**config.mk**
```make
export PLATFORM = ihp-sg13g2
export DESIGN_NAME = model_eval_scheduler
export DESIGN_NICKNAME = d
export VERILOG_FILES = /design/src/rtl/model_sched_pkg.sv /design/src/rtl/rr_pick.sv /design/src/rtl/model_eval_scheduler.sv
export SDC_FILE = /design/constraint.sdc
export NUM_CORES = 1
export LEC_CHECK = 0
export BUFFER_PORTS_ARGS = -buffer_cell sg13g2_buf_2
export CAP_MARGIN = 15
export CORE_AREA = 18 18 81 84
export CTS_CLUSTER_SIZE = 4
export DETAILED_ROUTE_END_ITERATION = 8
export DIE_AREA = 0 0 99 102
export PLACE_DENSITY = 0.72
export SYNTH_ARGS = -nofsm -noshare
export SYNTH_HDL_FRONTEND = slang
export SYNTH_SLANG_ARGS = --single-unit
```
**constraint.sdc**
```tcl
create_clock -name clk -period 2.3 [get_ports clk]
set_input_delay 0.23 -clock clk [delete_from_list [all_inputs] [get_ports clk]]
set_output_delay 0.23 -clock clk [all_outputs]
set_load 0.02 [all_outputs]
```
**src/rtl/model_sched_pkg.sv**
```systemverilog
// Shared types and constants for the model evaluation scheduler.
// Holds the FSM state encoding and requester-id width helpers.
package model_sched_pkg;

  typedef enum logic [1:0] {
    IDLE  = 2'd0,
    ISSUE = 2'd1,
    WAIT  = 2'd2,
    RESP  = 2'd3
  } state_e;

  localparam int DEF_NUM_REQ = 4;
  localparam int DEF_TIMEOUT = 255;

  // Width of a requester id; never below one bit.
  function automatic int id_w(input int n);
    return (n < 2) ? 1 : $clog2(n);
  endfunction

  typedef logic [id_w(DEF_NUM_REQ)-1:0] id_t;

endpackage

```
**src/rtl/rr_pick.sv**
```systemverilog
// Rotating-priority encoder: first set bit of valid, searching upward
// from ptr and wrapping at N.
module rr_pick #(
  parameter int N    = 4,
  parameter int ID_W = 2
) (
  input  logic [N-1:0]    valid,
  input  logic [ID_W-1:0] ptr,
  output logic [ID_W-1:0] grant,
  output logic            any
);

  int s;

  always_comb begin
    grant = '0;
    any   = 1'b0;
    s     = 0;
    for (int i = 0; i < N; i++) begin
      s = int'(ptr) + i;
      if (s >= N) s = s - N;
      if (!any && valid[ID_W'(s)]) begin
        any   = 1'b1;
        grant = ID_W'(s);
      end
    end
  end

endmodule

```
**src/rtl/model_eval_scheduler.sv**
```systemverilog
// Shares one model evaluation port among NUM_REQ requesters: round-robin
// grant, one evaluation in flight, per-evaluation timeout, tagged response.
//
// Handshakes: req_ready is a one-cycle accept pulse for the granted
// requester; mdl_valid holds until mdl_ready; mdl_done is a single-cycle
// result pulse honoured only while an evaluation is outstanding; rsp_valid
// and rsp_* hold until the cycle rsp_ready is seen high.
module model_eval_scheduler
  import model_sched_pkg::*;
#(
  parameter int NUM_REQ = 4,
  parameter int DATA_W  = 1,
  parameter int TIMEOUT = DEF_TIMEOUT,
  parameter int TO_W    = 8,
  localparam int ID_W   = id_w(NUM_REQ)
) (
  input  logic                      clk,
  input  logic                      rst_n,
  input  logic [NUM_REQ-1:0]        req_valid,
  input  logic [NUM_REQ*DATA_W-1:0] req_data,
  output logic [NUM_REQ-1:0]        req_ready,
  output logic                      rsp_valid,
  input  logic                      rsp_ready,
  output logic [ID_W-1:0]           rsp_id,
  output logic [DATA_W-1:0]         rsp_data,
  output logic                      rsp_err,
  output logic                      mdl_valid,
  output logic [DATA_W-1:0]         mdl_in,
  input  logic                      mdl_ready,
  input  logic                      mdl_done,
  input  logic [DATA_W-1:0]         mdl_out,
  output logic                      busy,
  output state_e                    dbg_state
);

  state_e            state, state_n;
  logic [ID_W-1:0]   ptr, gid, grant;
  logic [TO_W-1:0]   cnt;
  logic [TO_W:0]     cnt_inc;
  logic [DATA_W-1:0] opnd, opnd_sel, rdata;
  logic              rerr, any, accept, done_ok, timed_out, timeout_hit;

  rr_pick #(.N(NUM_REQ), .ID_W(ID_W)) u_pick (
    .valid (req_valid),
    .ptr   (ptr),
    .grant (grant),
    .any   (any)
  );

  always_comb begin
    opnd_sel = '0;
    for (int i = 0; i < NUM_REQ; i++)
      if (grant == ID_W'(i)) opnd_sel = req_data[i*DATA_W +: DATA_W];
  end

  // Expiry is judged on the post-increment count so ISSUE+WAIT never
  // lasts more than TIMEOUT cycles.
  assign cnt_inc     = {1'b0, cnt} + 1'b1;
  assign timeout_hit = (cnt_inc == (TO_W+1)'(TIMEOUT));

  always_comb begin
    state_n   = state;
    accept    = 1'b0;
    done_ok   = 1'b0;
    timed_out = 1'b0;
    case (state)
      IDLE: if (any && rst_n) begin
        accept  = 1'b1;
        state_n = ISSUE;
      end
      ISSUE: begin
        if (mdl_ready && mdl_done) done_ok   = 1'b1;
        else if (timeout_hit)      timed_out = 1'b1;
        else if (mdl_ready)        state_n   = WAIT;
      end
      WAIT: begin
        if (mdl_done)         done_ok   = 1'b1;
        else if (timeout_hit) timed_out = 1'b1;
      end
      RESP: if (rsp_ready) state_n = IDLE;
      default: state_n = IDLE;
    endcase
    if (done_ok || timed_out) state_n = RESP;
  end

  always_comb begin
    req_ready = '0;
    for (int i = 0; i < NUM_REQ; i++)
      req_ready[i] = accept && (grant == ID_W'(i));
  end

  always_ff @(posedge clk or negedge rst_n) begin
    if (!rst_n) begin
      state <= IDLE;
      ptr   <= '0;
      gid   <= '0;
      cnt   <= '0;
      opnd  <= '0;
      rdata <= '0;
      rerr  <= 1'b0;
    end else begin
      state <= state_n;
      if (accept) begin
        opnd <= opnd_sel;
        gid  <= grant;
        cnt  <= '0;
      end else if (state == ISSUE || state == WAIT) begin
        cnt <= cnt + 1'b1;
      end
      if (done_ok) begin
        rdata <= mdl_out;
        rerr  <= 1'b0;
      end else if (timed_out) begin
        rdata <= '0;
        rerr  <= 1'b1;
      end
      if (state == RESP && rsp_ready)
        ptr <= (gid == ID_W'(NUM_REQ-1)) ? '0 : gid + 1'b1;
    end
  end

  assign mdl_valid = (state == ISSUE);
  assign mdl_in    = opnd;
  assign rsp_valid = (state == RESP);
  assign rsp_id    = gid;
  assign rsp_data  = rdata;
  assign rsp_err   = rerr;
  assign busy      = (state != IDLE);
  assign dbg_state = state;

endmodule
```
==> results by group, run 1 <==
Synthesis
  • Mapped cell area: 1830 sq um
  • Post-synthesis simple-gate area fraction: 0.230
  • Largest cells by area after synthesis: dfrbpq_1, o21ai_1, nand2_1
  • Post-synth top area cell: dfrbpq_1
  • Largest family of logic cells by synthesized area: simple AND/OR/NAND/NOR gates
  • Avg Cell Area, Syn: 16.0 sq um
  • Sequential area share after synthesis: 0.454
  • Top cells by count, synth: dfrbpq_1, o21ai_1, nand2_1
  • Top-area cell type share of the netlist area: 0.454
  • Synth unique cells: 29
  • Post-Synthesis Cells: 115
  • Top FF cell, synth: dfrbpq_1
  • Ys Warns: 1
  • Post-Syn Nets: 129
  • Count leader, synth: dfrbpq_1
  • Compound-cell area share of the yosys netlist: 0.149
  • Area share of xor/xnor cells in the synthesized design: 0.0317
  • Mux cell area share after synthesis: 0.0712
  • #FFs+latches synth: 17

Clock tree
  • Clk Latency, worst-skew pair: 0.19 ns
  • Post-CTS Setup Bufs: 0
  • H-tree Lvls: 2
  • Clock Tree Buf Depth: 2
  • Post_cts resized: 0
  • Clock slew at reported path FFs: 0.06 ns
  • CTS Buf Count: 5
  • CTS Root Cell: buf_2
  • CTS tree: built
  • Clock net sink count: 17
  • CTS Hold Bufs: 0

Placed design
  • DPL Wire Length: 2690 um
  • Final GP Congestion: 0.448
  • DP Area: 2040 sq um
  • Port bufs: 27

Run
  • Max_cap viols: 0

Route
  • DRC Markers: 0
  • DR vias: 829
  • Ratio of routed vias to standard cells: 5.53
  • Post-DRT Antenna Nets: 0
  • Post-DR wirelength/cell: 22.5 um
  • First-pass DRT Iterations: 2
  • DRT Wirelength: 3380 um
  • Initial DRC Count: 42

STA
  • Slew HR: 0.827
  • Setup violators final: 0
  • Fmax: 685 MHz
  • Post-route clock period utilization: 0.634
  • RSZ-0062 raised after global routing: no
  • Fin crit period: 1.46 ns
  • Slew @ Worst Pin: 0.433 ns
  • Fin. Hold Viols: 0
  • Pins over their fanout limit: 0
  • Worst Skew: 0.0109 ns
  • Max Slew Vio Count: 0
  • Fin Setup TNS: 0 ns

Power
  • Comb power frac: 0.365
  • Sequential share of power: 0.534
  • Clk pwr share: 0.101
  • Pwr dens: 545 nW/um^2
  • Power Total: 0.00115 W
  • Sw Ratio: 0.328
  • Leakage power: 126 nW
  • P_int: 0.000770 W
  • Switch Pwr: 0.000376 W
  • Worst IR drop on VDD: 0.00385 V

Critical path
  • Crit end category: output port
  • Delay-heaviest family, CP: simple AND/OR/NAND/NOR gates
  • CP cell instances: buf_1 > or2_2 > nand2b_2 > nor2b_1 > nor2b_1 > buf_2
  • Critical Path Source Type: register
  • CP bufs+invs: 2
  • Required time of the worst setup path: 2.07 ns
  • CP max stage cell: dfrbpq_1
  • Critical path type: reg2out
  • Worst path max stage delay: 0.19 ns
  • CP dominant cell by count: nor2b_1
  • CP max FO: 7
  • Arrival @ worst endpoint: 1.23 ns

Run status
  • Status: completed

Floorplan
  • Placeable Area: 4010 sq um
  • Tapcells: 0
  • Initial cell density of the core: 0.457
  • IO Count: 28
  • Die Span X: 99 um
  • Die height: 102 um
  • Std-Cell Rows: 17
  • Die Area: 10100 sq um

Cells and area
  • Post-route cell area: 2100 sq um
  • Fillcell total: 243
  • Layout area overhead: 14.5%
  • Final #Nets: 163
  • Proportion of layout cells with a drive suffix above 1: 0.253
  • Util after Layout: 0.524
  • Antenna Cells: 0

GRT
  • First-pass GRT wire length: 5460 um
  • GRT Overall Usage: 0.0507
  • GRT overflow: 0
  • Vias in the first global route: 899
  • Initial antenna violation count: 0
  • Largest net degree at the start of global routing: 9

Hold path
  • Worst hold path type: in2reg
## cell usage in the layout, fill, tap and decap left out, drive strengths merged, types with 2 or more instances in the layout
| master | synthesis | final |
|---|---|---|
| buf | 3 | 35 |
| inv | 10 | 13 |
| nand2 | 14 | 14 |
| nor2b | 7 | 7 |
| mux2 | 5 | 5 |
| dfrbpq | 17 | 17 |
| xor2 | 3 | 3 |
| nor2 | 10 | 10 |
| a21oi | 7 | 7 |
| a221oi | 2 | 2 |
| o21ai | 16 | 16 |
| nand3 | 3 | 3 |
| nand2b | 2 | 2 |
| and2 | 5 | 5 |
| a21o | 2 | 2 |
## metrics by stage
step	std cells	hold slack, ns	setup WS (ns)
3_3_place_gp	142	0.284	0.977
4_1_cts	150	0.201	0.839
3_5_place_dp	142	0.298	0.944
2_1_floorplan	115	0.272	1.12
5_1_grt	150	0.189	0.713
6_report	150	0.202	0.841
## layout make-up
| type | instances | area, sq um | area share |
|---|---|---|---|
| Clock buffer | 5 | 45.4 | 0.0216 |
| Multi-Input combinational cell | 85 | 885 | 0.421 |
| Sequential cell | 17 | 833 | 0.396 |
| Inverter | 10 | 54.4 | 0.0259 |
| Clock inverter | 3 | 16.3 | 0.00777 |
| Timing Repair Buffer | 30 | 267 | 0.127 |
## worst register-to-register path, stage delays in order (launching register included)
cell and delay (ns):
dfrbpq_1 0.23, nor2b_1 0.07, a221oi_1 0.39, mux2_1 0.25, a221oi_1 0.14
## routing by layer
metal / GRT usage / vias up / wire, um
Metal1: - / 473 / -
Metal2: 0.144 / 350 / 2160
Metal3: 0.0669 / 6 / 1210
Metal4: 0 / 0 / 12
Metal5: 0 / - / 0
## registers in the layout, indices dropped and copies added (netlist names)
register and flops:
cnt 8, dbg_state 2, ptr 2, rsp_id 2
mdl_in 1, rsp_data 1, rsp_err 1
## final timing paths
path,start,to,slack [ns],depth (start not counted)
hold / removal,mdl_out,rsp_data,0.20,3
hold reg to reg,cnt[6],cnt[6],0.31,1
setup / recovery,dbg_state[1],req_ready[0],0.84,6
min in group asynchronous,rst_n,cnt[1],0.25,1
max in group asynchronous,rst_n,dbg_state[0],1.77,2
setup reg to reg,ptr[0],mdl_in,1.10,4
## power groups by stage
stage | logic (W) | clock network (W) | registers, W
after CTS | 0.000423 | 0.000118 | 0.000613
final | 0.000419 | 0.000115 | 0.000612
after detailed placement | 0.000421 | 0 | 0.000618
after floorplan | 0.000313 | 0 | 0.000623
after global routing | 0.000468 | 0.000136 | 0.000624
after global placement | 0.000413 | 0 | 0.000611
## cells by family (layout without fill, tap and decap cells)
logic type,after synthesis,after routing
xor gates and xnor gates,4,4
AOI/OAI and AO/OA,28,28
and+or+nand+nor,47,47
muxes,6,6
buffers and inverters,13,48
DFF,17,17
No activity file was read; power rests on OpenSTA's default activity.
==> run 2, diff against run 1 <==
PLACE_DENSITY = 0.75   (was 0.72)
clock period = 1.23 ns   (was 2.3 ns; I/O delays follow)
==> run 2 against run 1 <==
  * Worst hold slack got worse by 0.11 ns
  * The run now ends with setup timing unresolved
  * Sequential share of layout area fell by 2.7 points
  * First-iteration DRC count rose by 110%
  * Critical path type unchanged
  * Utilization rose by 4.3 points
  * Sequential cell count did not move
  * Clock power rose by 86%
  * Combinational power rose by 120%
==> results by group, run 2 (synthesis gave the netlist of run 1 again) <==
Critical path
  • Critical Path Source Type: register
  • CP max FO: 5 (-2)
  • Worst path max stage delay: 0.21 ns (+0.02 ns)
  • Delay-heaviest family, CP: compound AO/OA/AOI/OAI gates
  • Reg2Reg Setup Slack: 0.07 ns (-1.03 ns)
  • Crit end category: output port
  • Required time of the worst setup path: 1.11 ns (-0.96 ns)
  • Arrival @ worst endpoint: 1.12 ns (-0.11 ns)
  • CP max stage cell: dfrbpq_2
  • CP dominant cell by count: nor2b_2
  • CP bufs+invs: 1 (-1)
  • Critical path type: reg2out
  • CP cell instances: a21o_1 > a21oi_2 > o21ai_1 > nor2b_2 > nor2b_2 > buf_8

STA
  • Slew HR: 0.901 (+0.0734)
  • RSZ-0062 raised after global routing: yes
  • Fmax: 803 MHz
  • Post-route clock period utilization: 1.01
  • Fin Setup TNS: -0.0148 ns (-0.0148 ns)
  • Fin. Hold Viols: 0 (unchanged)
  • Worst Skew: 0.00412 ns (-0.00682 ns)
  • Fin crit period: 1.24 ns
  • Slew @ Worst Pin: 0.249 ns (-0.184 ns)
  • Pins over their fanout limit: 0 (unchanged)
  • Fin worst setup slack: -0.0148 ns (-0.856 ns)
  • Max Slew Vio Count: 0 (unchanged)
  • Setup violators final: 1 (+1)

Cells and area
  • Leading cell type in the layout, fill and taps excluded: buf_2
  • Antenna Cells: 0 (unchanged)
  • Layout area overhead: 23.8%
  • FF+latch area: 840 sq um (+0.87%)
  • Commonest non-fill, non-tap cells in the layout: buf_2, buf_1, o21ai_1, nand2_1
  • Final #Nets: 180 (+10%)
  • Max FFs per register: 8 (unchanged)
  • Util after Layout: 0.567 (+0.0425)
  • Fillcell total: 233 (-4.1%)
  • Proportion of layout cells with a drive suffix above 1: 0.287 (+0.0341)
  • Biggest register: cnt
  • Area of the multi-input gates: 909 sq um (+2.7%)

Route
  • Initial DRC Count: 88 (+110%)
  • First-pass DRT Iterations: 4 (+2)
  • DRC Markers: 0 (unchanged)
  • Post-DRT Antenna Nets: 0 (unchanged)
  • Post-DR wirelength/cell: 22.2 um (-1.5%)
  • DRT Wirelength: 3710 um (+9.7%)
  • DR vias: 982 (+18%)
  • Ratio of routed vias to standard cells: 5.88 (+6.4%)

Power
  • Pwr dens: 1000 nW/um^2 (+83%)
  • Power Total: 0.00227 W (+98%)
  • Worst IR drop on VDD: 0.0110 V (+190%)
  • Leakage power: 119 nW (-5.6%)

Floorplan
  • Std-Cell Rows: 17 (unchanged)
  • Die height: 102 um (unchanged)
  • Die Span X: 99 um (unchanged)
  • Initial cell density of the core: 0.457 (unchanged)
  • Placeable Area: 4010 sq um (unchanged)
  • Tapcells: 0 (unchanged)
  • IO Count: 28 (unchanged)
  • Die Area: 10100 sq um (unchanged)

Placed design
  • Port bufs: 27 (unchanged)
  • Final GP Congestion: 0.456 (+1.8%)
  • DP Worst Slack: 0.115 ns (-0.828 ns)
  • DPL Wire Length: 2720 um (+1.3%)

Clock tree
  • Clock net sink count: 17 (unchanged)
  • Clock slew at reported path FFs: 0.06 ns (about the same)
  • H-tree Lvls: 2 (unchanged)
  • CTS Hold Bufs: 0 (unchanged)
  • CTS Buf Count: 5 (unchanged)
  • CTS tree: built
  • Clk Latency, worst-skew pair: 0.19 ns (about the same)
  • CTS Root Cell: buf_2
  • Clock Tree Buf Depth: 2 (unchanged)

Run
  • Max_cap viols: 0 (unchanged)

GRT
  • GRT overflow: 0 (unchanged)
  • GRT Overall Usage: 0.0530 (+0.00229)
  • First-pass GRT wire length: 5870 um (+7.4%)
  • Largest net degree at the start of global routing: 9 (unchanged)
  • Initial antenna violation count: 0 (unchanged)
  • Vias in the first global route: 948 (+5.5%)

Run status
  • Status: complete, but fails checks
  • Violated checks: setup timing

Hold path
  • Worst hold path type: in2reg
==> run 2: cell types whose count changed in the layout (fill, tap and decap cells not counted), sizes merged <==
cell  before  now
buf       35   52
==> run 2: cell type report <==
| cell class | instances | share of cell area |
|---|---|---|
| clock buffers | 5 | 0.0200 |
| clock inverters | 3 | 0.00719 |
| inverters | 10 | 0.0240 |
| multi-input cells | 85 | 0.400 |
| flip-flops and latches | 17 | 0.370 |
| repair buffers | 47 | 0.179 |
==> run 2: report_power, final <==
part	switching, W	internal, W
Combinational	0.000486	0.000418
Sequential	0.000134	0.00102
Clock	0.000126	0.0000880
==> run 2: per-stage QoR <==
step | area [sq um] | hold WS (ns) | instances
final | 2270 | 0.0874 | 167
after global routing | 2270 | 0.0749 | 167
after CTS | 2160 | 0.0800 | 156
after detailed placement | 2060 | 0.282 | 145
after global placement | 2060 | 0.282 | 145
after floorplan | 1830 | 0.202 | 115
==> run 2: worst paths after layout <==
kind	to	from	cells past startpoint
hold / removal	dbg_state[1]	rsp_ready	2
min in group asynchronous	cnt[7]	rst_n	1
hold reg to reg	rsp_err	rsp_err	2
setup / recovery	req_ready[0]	ptr[1]	6
max in group asynchronous	cnt[5]	rst_n	2
setup reg to reg	mdl_in	ptr[1]	6
==> run 2: timing repair <==
| action | 4_1_cts | 5_1_grt |
|---|---|---|
| pin swaps | 2 | 4 |
| setup buffers | 3 | 11 |
| gates resized for setup | 4 | 7 |
| endpoints found under the setup margin | 4 | 4 |
==> run 2: per-layer routing <==
metal,wire (um),GRT usage
Metal5,0,0
Metal4,180,0.00235
Metal2,2170,0.145
Metal3,1360,0.0721
